--- src/rtl/pa_result_requant_pkg.sv ---
// pa_result_requant_pkg: frame states, int32 limits and the saturating/rounding arithmetic shared by the requant pipeline
package pa_result_requant_pkg;
   typedef enum logic [1:0] {IDLE, RUN, DRAIN} state_t;
   localparam logic signed [31:0] INT32_MIN = 32'sh8000_0000;
   localparam logic signed [31:0] INT32_MAX = 32'sh7fff_ffff;
   localparam logic signed [63:0] Q31_ROUND = 64'sh4000_0000;
   function automatic logic signed [63:0] sx64(input logic signed [31:0] v);
      return {{32{v[31]}}, v};
   endfunction
   function automatic logic signed [31:0] sat32(input logic signed [63:0] v);
      return (v > sx64(INT32_MAX)) ? INT32_MAX : (v < sx64(INT32_MIN)) ? INT32_MIN : v[31:0];
   endfunction
   function automatic logic signed [31:0] round_shift(input logic signed [31:0] v, input logic [4:0] sh);
      logic signed [63:0] t;
      t = (sx64(v) + (64'sd1 <<< (sh - 5'd1))) >>> sh;
      return (sh == 5'd0) ? v : t[31:0];
   endfunction
endpackage

--- src/rtl/pa_result_requant_out_fifo.sv ---
// pa_out_fifo: synchronous FIFO with occupancy count; push and pop may coincide at any fill level
module pa_out_fifo #(
   parameter int DEPTH = 8,
   parameter int W = 40
) (
   input  logic                     clk,
   input  logic                     rst,
   input  logic                     push,
   input  logic [W-1:0]             din,
   input  logic                     pop,
   output logic                     valid,
   output logic [W-1:0]             dout,
   output logic [$clog2(DEPTH):0]   count
);
   localparam int AW = $clog2(DEPTH);
   logic [W-1:0] mem [DEPTH];
   logic [AW-1:0] wp, rp;
   logic do_pop;
   assign valid = count != '0;
   assign do_pop = pop & valid;
   assign dout = valid ? mem[rp] : '0;
   always_ff @(posedge clk)
      if (push) mem[wp] <= din;
   always_ff @(posedge clk or posedge rst)
      if (rst) begin
         wp <= '0;
         rp <= '0;
         count <= '0;
      end else begin
         wp <= wp + AW'(push);
         rp <= rp + AW'(do_pop);
         count <= count + (AW+1)'(push) - (AW+1)'(do_pop);
      end
endmodule

--- src/rtl/pa_result_requant.sv ---
// pa_result_requant: drains accumulator results, requantises them to int8 and queues them with their index for the destination writer
module pa_result_requant
   import pa_result_requant_pkg::*;
#(
   parameter int FIFO_DEPTH = 8,
   parameter int CNT_W = 32
) (
   input  logic                clk,
   input  logic                rst,
   input  logic                start,
   input  logic [CNT_W-1:0]    num_results,
   input  logic signed [31:0]  out_offset,
   input  logic signed [7:0]   act_min,
   input  logic signed [7:0]   act_max,
   input  logic                res_rdy,
   output logic                res_acq,
   input  logic signed [31:0]  res_data,
   input  logic signed [31:0]  res_bias,
   input  logic signed [31:0]  res_mult,
   input  logic [4:0]          res_shift,
   output logic                dst_valid,
   input  logic                dst_ready,
   output logic [7:0]          dst_data,
   output logic [CNT_W-1:0]    dst_idx,
   output logic                busy,
   output logic                done
);
   localparam int AW = $clog2(FIFO_DEPTH);
   state_t state;
   logic [CNT_W-1:0] num, issued, popped;
   logic signed [31:0] offset;
   logic signed [7:0] amin, amax;
   logic v1, v2, v3;
   logic signed [31:0] s1_sum, s1_mult, s2_hi;
   logic [4:0] s1_shift, s2_shift;
   logic [CNT_W-1:0] s1_idx, s2_idx, s3_idx;
   logic [7:0] s3_data;
   logic [AW:0] fifo_count;
   logic [AW+1:0] used;
   logic [8+CNT_W-1:0] head;
   logic take, pop;
   logic signed [63:0] prod;
   logic signed [31:0] sum, hi, r, o, lo, up, c;
   // every in-flight result already owns a FIFO slot, so the pipeline never has to stall
   assign used = {1'b0, fifo_count} + (AW+2)'(v1) + (AW+2)'(v2) + (AW+2)'(v3);
   assign res_acq = state == RUN && issued < num && used < (AW+2)'(FIFO_DEPTH);
   assign take = res_rdy & res_acq;
   assign pop = dst_valid & dst_ready;
   assign busy = state != IDLE;
   assign {dst_data, dst_idx} = head;
   always_comb begin
      sum = sat32(sx64(res_data) + sx64(res_bias));
      prod = sx64(s1_sum) * sx64(s1_mult);
      hi = sat32((prod + Q31_ROUND) >>> 31);
      r = round_shift(s2_hi, s2_shift);
      o = sat32(sx64(r) + sx64(offset));
      lo = {{24{amin[7]}}, amin};
      up = {{24{amax[7]}}, amax};
      c = (o < lo) ? lo : (o > up) ? up : o;
   end
   always_ff @(posedge clk or posedge rst)
      if (rst) begin
         state <= IDLE;
         num <= '0;
         offset <= '0;
         amin <= '0;
         amax <= '0;
         issued <= '0;
         popped <= '0;
         done <= 1'b0;
         v1 <= 1'b0;
         v2 <= 1'b0;
         v3 <= 1'b0;
         s1_sum <= '0;
         s1_mult <= '0;
         s1_shift <= '0;
         s1_idx <= '0;
         s2_hi <= '0;
         s2_shift <= '0;
         s2_idx <= '0;
         s3_data <= '0;
         s3_idx <= '0;
      end else begin
         done <= 1'b0;
         issued <= issued + CNT_W'(take);
         popped <= popped + CNT_W'(pop);
         if (state == IDLE && start) begin
            state <= RUN;
            num <= num_results;
            offset <= out_offset;
            amin <= act_min;
            amax <= act_max;
            issued <= '0;
            popped <= '0;
         end
         if (state == RUN && issued == num) state <= DRAIN;
         if (state == DRAIN && popped == num) begin
            state <= IDLE;
            done <= 1'b1;
         end
         v1 <= take;
         v2 <= v1;
         v3 <= v2;
         if (take) begin
            s1_sum <= sum;
            s1_mult <= res_mult;
            s1_shift <= res_shift;
            s1_idx <= issued;
         end
         if (v1) begin
            s2_hi <= hi;
            s2_shift <= s1_shift;
            s2_idx <= s1_idx;
         end
         if (v2) begin
            s3_data <= c[7:0];
            s3_idx <= s2_idx;
         end
      end
   pa_out_fifo #(.DEPTH(FIFO_DEPTH), .W(8 + CNT_W)) u_fifo (
      .clk(clk),
      .rst(rst),
      .push(v3),
      .din({s3_data, s3_idx}),
      .pop(pop),
      .valid(dst_valid),
      .dout(head),
      .count(fifo_count)
   );
endmodule

--- config.mk ---
export PLATFORM = ihp-sg13g2
export DESIGN_NAME = pa_result_requant
export DESIGN_NICKNAME = d
export VERILOG_FILES = /design/src/rtl/pa_result_requant_pkg.sv /design/src/rtl/pa_result_requant_out_fifo.sv /design/src/rtl/pa_result_requant.sv
export SDC_FILE = /design/constraint.sdc
export NUM_CORES = 2
export LEC_CHECK = 0
export BUFFER_PORTS_ARGS = -buffer_cell sg13g2_buf_4
export CORE_MARGIN = 17
export CORE_UTILIZATION = 37
export CTS_CLUSTER_DIAMETER = 120
export DETAILED_ROUTE_END_ITERATION = 8
export GPL_TIMING_DRIVEN = 1
export MAX_ROUTING_LAYER = Metal4
export PLACE_DENSITY = 0.61
export SLEW_MARGIN = 0
export SYNTH_ARGS = -nofsm -noshare
export SYNTH_HDL_FRONTEND = slang
export SYNTH_SLANG_ARGS = --single-unit
export TNS_END_PERCENT = 30
--- constraint.sdc ---
create_clock -name clk -period 18.9 [get_ports clk]
set_input_delay 0 -clock clk [delete_from_list [all_inputs] [get_ports clk]]
set_output_delay 0 -clock clk [all_outputs]
set_load 0.03 [all_outputs]
# Word level (Yosys, flattened, before mapping)
# Memory sizes are Yosys's and may differ from the RTL's.
# Cells that the tools add are included.
# word_totals
regBits	370
ramBits	320
in_bits	186
out_inout_bits	44
word_cells	86
mem_count	1
# mem_list
memory	words	width	rd	rd_clocked_by_memory_dff	write_ports	line	rtl
u_fifo.mem	8	40	1	0	1	pa_result_requant_out_fifo.sv:16	logic [W-1:0] mem [DEPTH];
# classes
addsub	14
n_mul	1
order_cmp	10
n_eq_ne	4
shifts	2
mux	18
bitwise_logic	3
n_reduce_logical	10
# op_table
cell	n
2-to-1 mux 32 bit	9
> comparator 33 x 32 -> 1 bit (second input constant)	3
< comparator 33 x 32 -> 1 bit (second input constant)	3
adder 32 x 32 -> 33 bit	2
adder 32 x 1 -> 32 bit	2
adder 32 x 64 -> 64 bit	1
adder 64 x 32 -> 64 bit (second input constant)	1
== test 32 bit	2
multiplier 32 x 32 -> 64 bit	1
<<< shifter 2 x 5 -> 64 bit (first input constant)	1
>>> shifter 64 x 5 -> 32 bit	1
2-to-1 mux 40 bit	1
> comparator 32 x 8 -> 1 bit	1
< comparator 32 bit	1
< comparator 32 x 8 -> 1 bit	1
2-to-1 mux 8 bit	2
adder 5 x 1 -> 5 bit	2
adder 3 x 1 -> 3 bit	2
2-to-1 mux 2 bit	3
adder 4 x 1 -> 5 bit	1
logical AND 1 bit	5
logical NOT 5 bit	1
< comparator 5 x 4 -> 1 bit (second input constant)	1
subtractor 5 x 1 -> 5 bit (second input constant)	1
other kinds (10)	14

# Logic depth before layout (Yosys ltp)
# depth
ltp_word	12
mapped_depth	61
depth_no_buf	39

# By module
# From an unflattened synthesis, not the netlist that was laid out.
# unflattened
cells_unflattened	13241
area_unflattened_um2	168580.8
# by_module_without_submodules
mod	n_inst	cells_per_inst	area_each_um2	seq_area_each_um2
pa_result_requant	1	12268	141246.5	17636.0
pa_out_fifo	1	973	27334.2	16166.3

# Worst setup path before layout
# No wires, ideal clock.
# synth_timing
kind	register -> register
from	reg s2_shift[2]
to	reg s3_data[0]
setup_time_ps	123
arrival_ps	5746
required_ps	18777
path_slack_ps	13031
stages_incl_launch_ff	58
path_buffers	19
synth_period_minus_slack_ps	5869
cell_sequence	dfrbpq_1 > buf_4 > nor3_1 > buf_8 > and2_1 > a22oi_1 > buf_1 > o21ai_1 > a22oi_1 > or3_1 > buf_2 > a21o_1 > buf_2 > nand3_1 > buf_4 > nand3_1 > buf_2 > a21oi_2 > [22 not listed] > buf_4 > inv_2 > o21ai_1 > a21o_1 > buf_4 > xnor2_1 > mux2_1 > a21o_1 > nand3_1 > nand2b_1 > a21oi_1 > a21oi_1 > nor2_1 > nor2_1 > o21ai_1 > buf_4 > mux2_1 > a21oi_1
# synth_between
elab_chain_cells	12
word_cells_on_any_way	15
classes_between	add/sub: 3; order compare: 4; shift: 2; mux: 5; reduce/logical: 1
# synth_lines
item	line	rtl
from (decl)	pa_result_requant.sv:35	logic [4:0] s1_shift, s2_shift;
from (signal assigned)	pa_result_requant.sv:112	s2_shift <= s1_shift;
subtractor 5 x 1 -> 5 bit	pa_result_requant_pkg.sv:15	t = (sx64(v) + (64'sd1 <<< (sh - 5'd1))) >>> sh;
<<< shifter 2 x 5 -> 64 bit	pa_result_requant_pkg.sv:15	
adder 32 x 64 -> 64 bit	pa_result_requant_pkg.sv:15	
>>> shifter 64 x 5 -> 32 bit	pa_result_requant_pkg.sv:15	
2-to-1 mux 32 bit (*)	pa_result_requant_pkg.sv:16	return (sh == 5'd0) ? v : t[31:0];
adder 32 x 32 -> 33 bit (*)	pa_result_requant.sv:56	o = sat32(sx64(r) + sx64(offset));
< comparator 33 x 32 -> 1 bit	pa_result_requant_pkg.sv:11	return (v > sx64(INT32_MAX)) ? INT32_MAX : (v < sx64(INT32_MIN)) ? INT32_MIN : v[31:0];
2-to-1 mux 32 bit	pa_result_requant_pkg.sv:11	
2-to-1 mux 32 bit (*)	pa_result_requant_pkg.sv:11	
> comparator 32 x 8 -> 1 bit	pa_result_requant.sv:59	c = (o < lo) ? lo : (o > up) ? up : o;
2-to-1 mux 8 bit	pa_result_requant.sv:59	
2-to-1 mux 8 bit (*)	pa_result_requant.sv:59	
to (signal assigned)	pa_result_requant.sv:116	s3_data <= c[7:0];
to (decl)	pa_result_requant.sv:37	logic [7:0] s3_data;
# Every way passes the cells marked *; elsewhere a longest branch is shown, timed or not.
# A chain may end at the register's enable or synchronous reset.

# Worst setup path after layout
# layout_timing
from	reg s1_mult[10]
to	reg s2_hi[8]
# layout_between
elab_chain_cells	5
word_cells_on_any_way	6
classes_between	add/sub: 1; mul: 1; order compare: 2; mux: 2
# layout_lines
item	line	rtl
from (decl)	pa_result_requant.sv:34	logic signed [31:0] s1_sum, s1_mult, s2_hi;
from (signal assigned)	pa_result_requant.sv:106	s1_mult <= res_mult;
multiplier 32 x 32 -> 64 bit (*)	pa_result_requant.sv:53	prod = sx64(s1_sum) * sx64(s1_mult);
adder 64 x 32 -> 64 bit (*)	pa_result_requant.sv:54	hi = sat32((prod + Q31_ROUND) >>> 31);
< comparator 33 x 32 -> 1 bit	pa_result_requant_pkg.sv:11	
2-to-1 mux 32 bit	pa_result_requant_pkg.sv:11	
2-to-1 mux 32 bit (*)	pa_result_requant_pkg.sv:11	
to (signal assigned)	pa_result_requant.sv:111	s2_hi <= hi;
to (decl)	pa_result_requant.sv:34	
# Marks and branches as above.

==> metrics.cfg <==
[yosys]
ys_seq_elements = 690
synth_common_cells = 2030 x nand2_1, 1810 x xnor2_1, 1144 x o21ai_1
yosys.cell_count.top_type = nand2_1
syn_inst = 13000
synthTopCellsByArea = dfrbpq_1 21%, xnor2_1 16%, nand2_1 8.9%
netlist_area_um2 = 165000
synth_area_leader_cell = dfrbpq_1
ys_seq_area_share_pct = 20.5
synth_flop_cell = dfrbpq_1
synth_top_area_share_pct = 20.5
synth_cell_types = 38
syn_area_per_cell_um2 = 12.7
ys_warn_count = 1

[placement]
dp_hpwl_um = 298000
portBuffers = 229
globalplace.congestion = 0.656

[die]
dieArea_um2 = 492000
placementRows = 176
nWellTaps = 0
pin_count = 230
die-height_um = 701
chipWidth_um = 701
core_um2 = 444000
initial_core_util_pct = 37.2

[timing]
fmax_ghz = 0.117
period_minus_slack_ns = 8.55
worstMarginPinSlew_ns = 0.963
finalSetupTns_ns = 0
slew_viol_final = 0
finClkSkew_ns = 0.0251
drv_fanout = 1
setup_violations = 0
rsz0062_at_grt = no
period_share_pct = 45.2
slew_headroom_pct = 61.6
finalHoldViolations = 0
hold_ws_ns = 0.108

[clock_network]
clk_pin_slew_ns = 0.03
clk_latency_ns = 0.39
cts_setup_buffers = 0
h-tree-depth = 4
cts-buffers-inserted = 107
cts_tree = done
cts-root-buf = buf_16
cts_buffer_depth = 3
clock_sinks = 690

[global_routing]
grt_usage_pct = 12.6
antenna_found_initial = 5
overflow = 0
grt_pass1_wl_um = 549000
first_global_vias = 81700
grt_max_degree = 17

[routing]
first_pass_iters = 5
via_count = 82400
dr.first_iter.drc_count = 4240
ant_nets = 0
vias_per_cell = 6.21
dr_wl_metal3_um = 174000
wl_um = 361000
drc = 0
wl_per_cell_um = 27.2
routedLengthmetal2_um = 176000
route.metal4.wl_um = 10800

[worst_hold_path]
min_to = s1_sum[31]
hp-class = input pin to flop
worstHoldStart = res_data[28]
whs_path_depth = 6

[critical_path]
r2r-start = s1_mult[10]
worstPathArrival_ns = 8.79
required_ns = 19.14
cp_max_fo = 8
max_stage_delay_ns = 0.37
crit_slowest_cell = a221oi_1
crit_top_cell = buf_1
r2r-end = s2_hi[8]
start_kind = flop
ff2ff_setup_slack_ns = 10.35
worstSetupEndpointType = flop
r2r_cells = 49
worstSetupPathType = flop to flop

[job]
cap_viol_max_count = 0

[run_status]
violations = fanout limit
status = finished with violations

[finish]
nNetsFinal = 13400
layout-drive-gt1-share_pct = 2.90
fill_cells = 28500
syn2layout_area_growth_pct = 3.43

-- registers in the layout, indices dropped and copies added, names as in the netlist, 2 cells and up --
name,count
u_fifo.mem,320
issued,32
num,32
offset,32
popped,32
s1_idx,32
s1_mult,32
s1_sum,32
s2_hi,32
s2_idx,32
s3_idx,32
amax,8
amin,8
s3_data,8
s1_shift,5
s2_shift,5
u_fifo.count,4
u_fifo.rp,3
u_fifo.wp,3
state,2
-- per-layer routing --
metal / vias up / share of wire, % / GRT usage, %
Metal5: - / 0 / -
Metal1: 43400 / - / -
Metal4: 0 / 3.0 / 0.123
Metal3: 1518 / 48 / 16.3
Metal2: 37500 / 49 / 20.4
-- cell type report --
| class | count | area [um^2] | area share (%) |
|---|---|---|---|
| Antenna cell | 1 | 5.44 | 0.00319 |
| Clock inverter | 5 | 41.7 | 0.0245 |
| Tie cell | 320 | 2320 | 1.36 |
| Sequential cell | 690 | 33800 | 19.8 |
| Timing Repair Buffer | 1416 | 14200 | 8.35 |
| Multi-Input combinational cell | 10400 | 113000 | 66.3 |
| Inverter | 334 | 1830 | 1.07 |
| Clock buffer | 116 | 5260 | 3.09 |
-- worst max path at each step --
| stage | from | endpoint | slack, ns |
|---|---|---|---|
| after CTS | s1_sum[7] | s2_hi[3] | 10.27 |
| after floorplan | rst | amax[0] | 12.46 |
| after global placement | s1_sum[7] | s2_hi[3] | 10.46 |
| after global routing | s1_mult[10] | s2_hi[8] | 9.52 |
| final | s1_mult[10] | s2_hi[8] | 10.35 |
| after detailed placement | s1_mult[10] | s2_hi[8] | 10.36 |
-- metrics by stage --
step	worst slack, ns	instances	area, um^2	utilization, %
after global routing	9.52	13300	170000	38.4
after detailed placement	10.36	12900	161000	36.3
after CTS	10.27	13300	170000	38.4
after global placement	10.46	12900	161000	36.3
after floorplan	12.46	13300	167000	-
final	10.35	13300	170000	38.4
-- worst max-delay path, delay by kind of cell, from the launching register on --
family / cells / cell delay [ns]
buffers and inverters: 11 / 2.10
AND/OR/NAND/NOR: 10 / 1.25
flip-flops: 1 / 0.25
XOR/XNOR: 10 / 1.59
AO/OA/AOI/OAI: 18 / 3.21
-- cell families after synthesis --
family	count (synthesis)	synth area share (%)
multiplexers	621	7.92
flip-flops	690	20.5
AO/OA/AOI/OAI	2516	15.0
AND/OR/NAND/NOR	4839	24.3
XOR/XNOR	2415	21.3
buffers and inverters	1937	10.9
other	1	0.00440
-- cell usage in the layout, fill, tap and decap left out --
cell type,instances
mux4_1,89
xnor2_1,1810
dfrbpq_1,690
antennanp,1
buf_1,932
tiehi,320
mux2_1,532
buf_2,3
dlygate4sd3_1,252
buf_4,229
nand2b_1,292
inv_2,6
nand2_1,2030
nor3_1,164
buf_16,116
nor4_1,69
nand4_1,238
or4_1,21
and4_1,34
a22oi_1,317
o21ai_1,1144
nor3_2,5
nor4_2,3
a21oi_1,717
nand3_1,240
a21oi_2,6
a221oi_1,93
and2_1,282
a21o_2,2
inv_1,331
or2_1,239
nand2_2,13
nor2b_1,187
inv_4,2
a21o_1,237
or3_1,42
and3_1,52
nor2_1,887
xor2_1,605
nand3b_1,41
-- what timing repair did --
action                                 in CTS  in global routing
hold buffers                              252                  0
endpoints found under the hold margin     162                  0
gates resized for setup                     0                  0
Power is not shown: default switching activity piles up to over one toggle a cycle in this logic, so the estimate is an artifact.
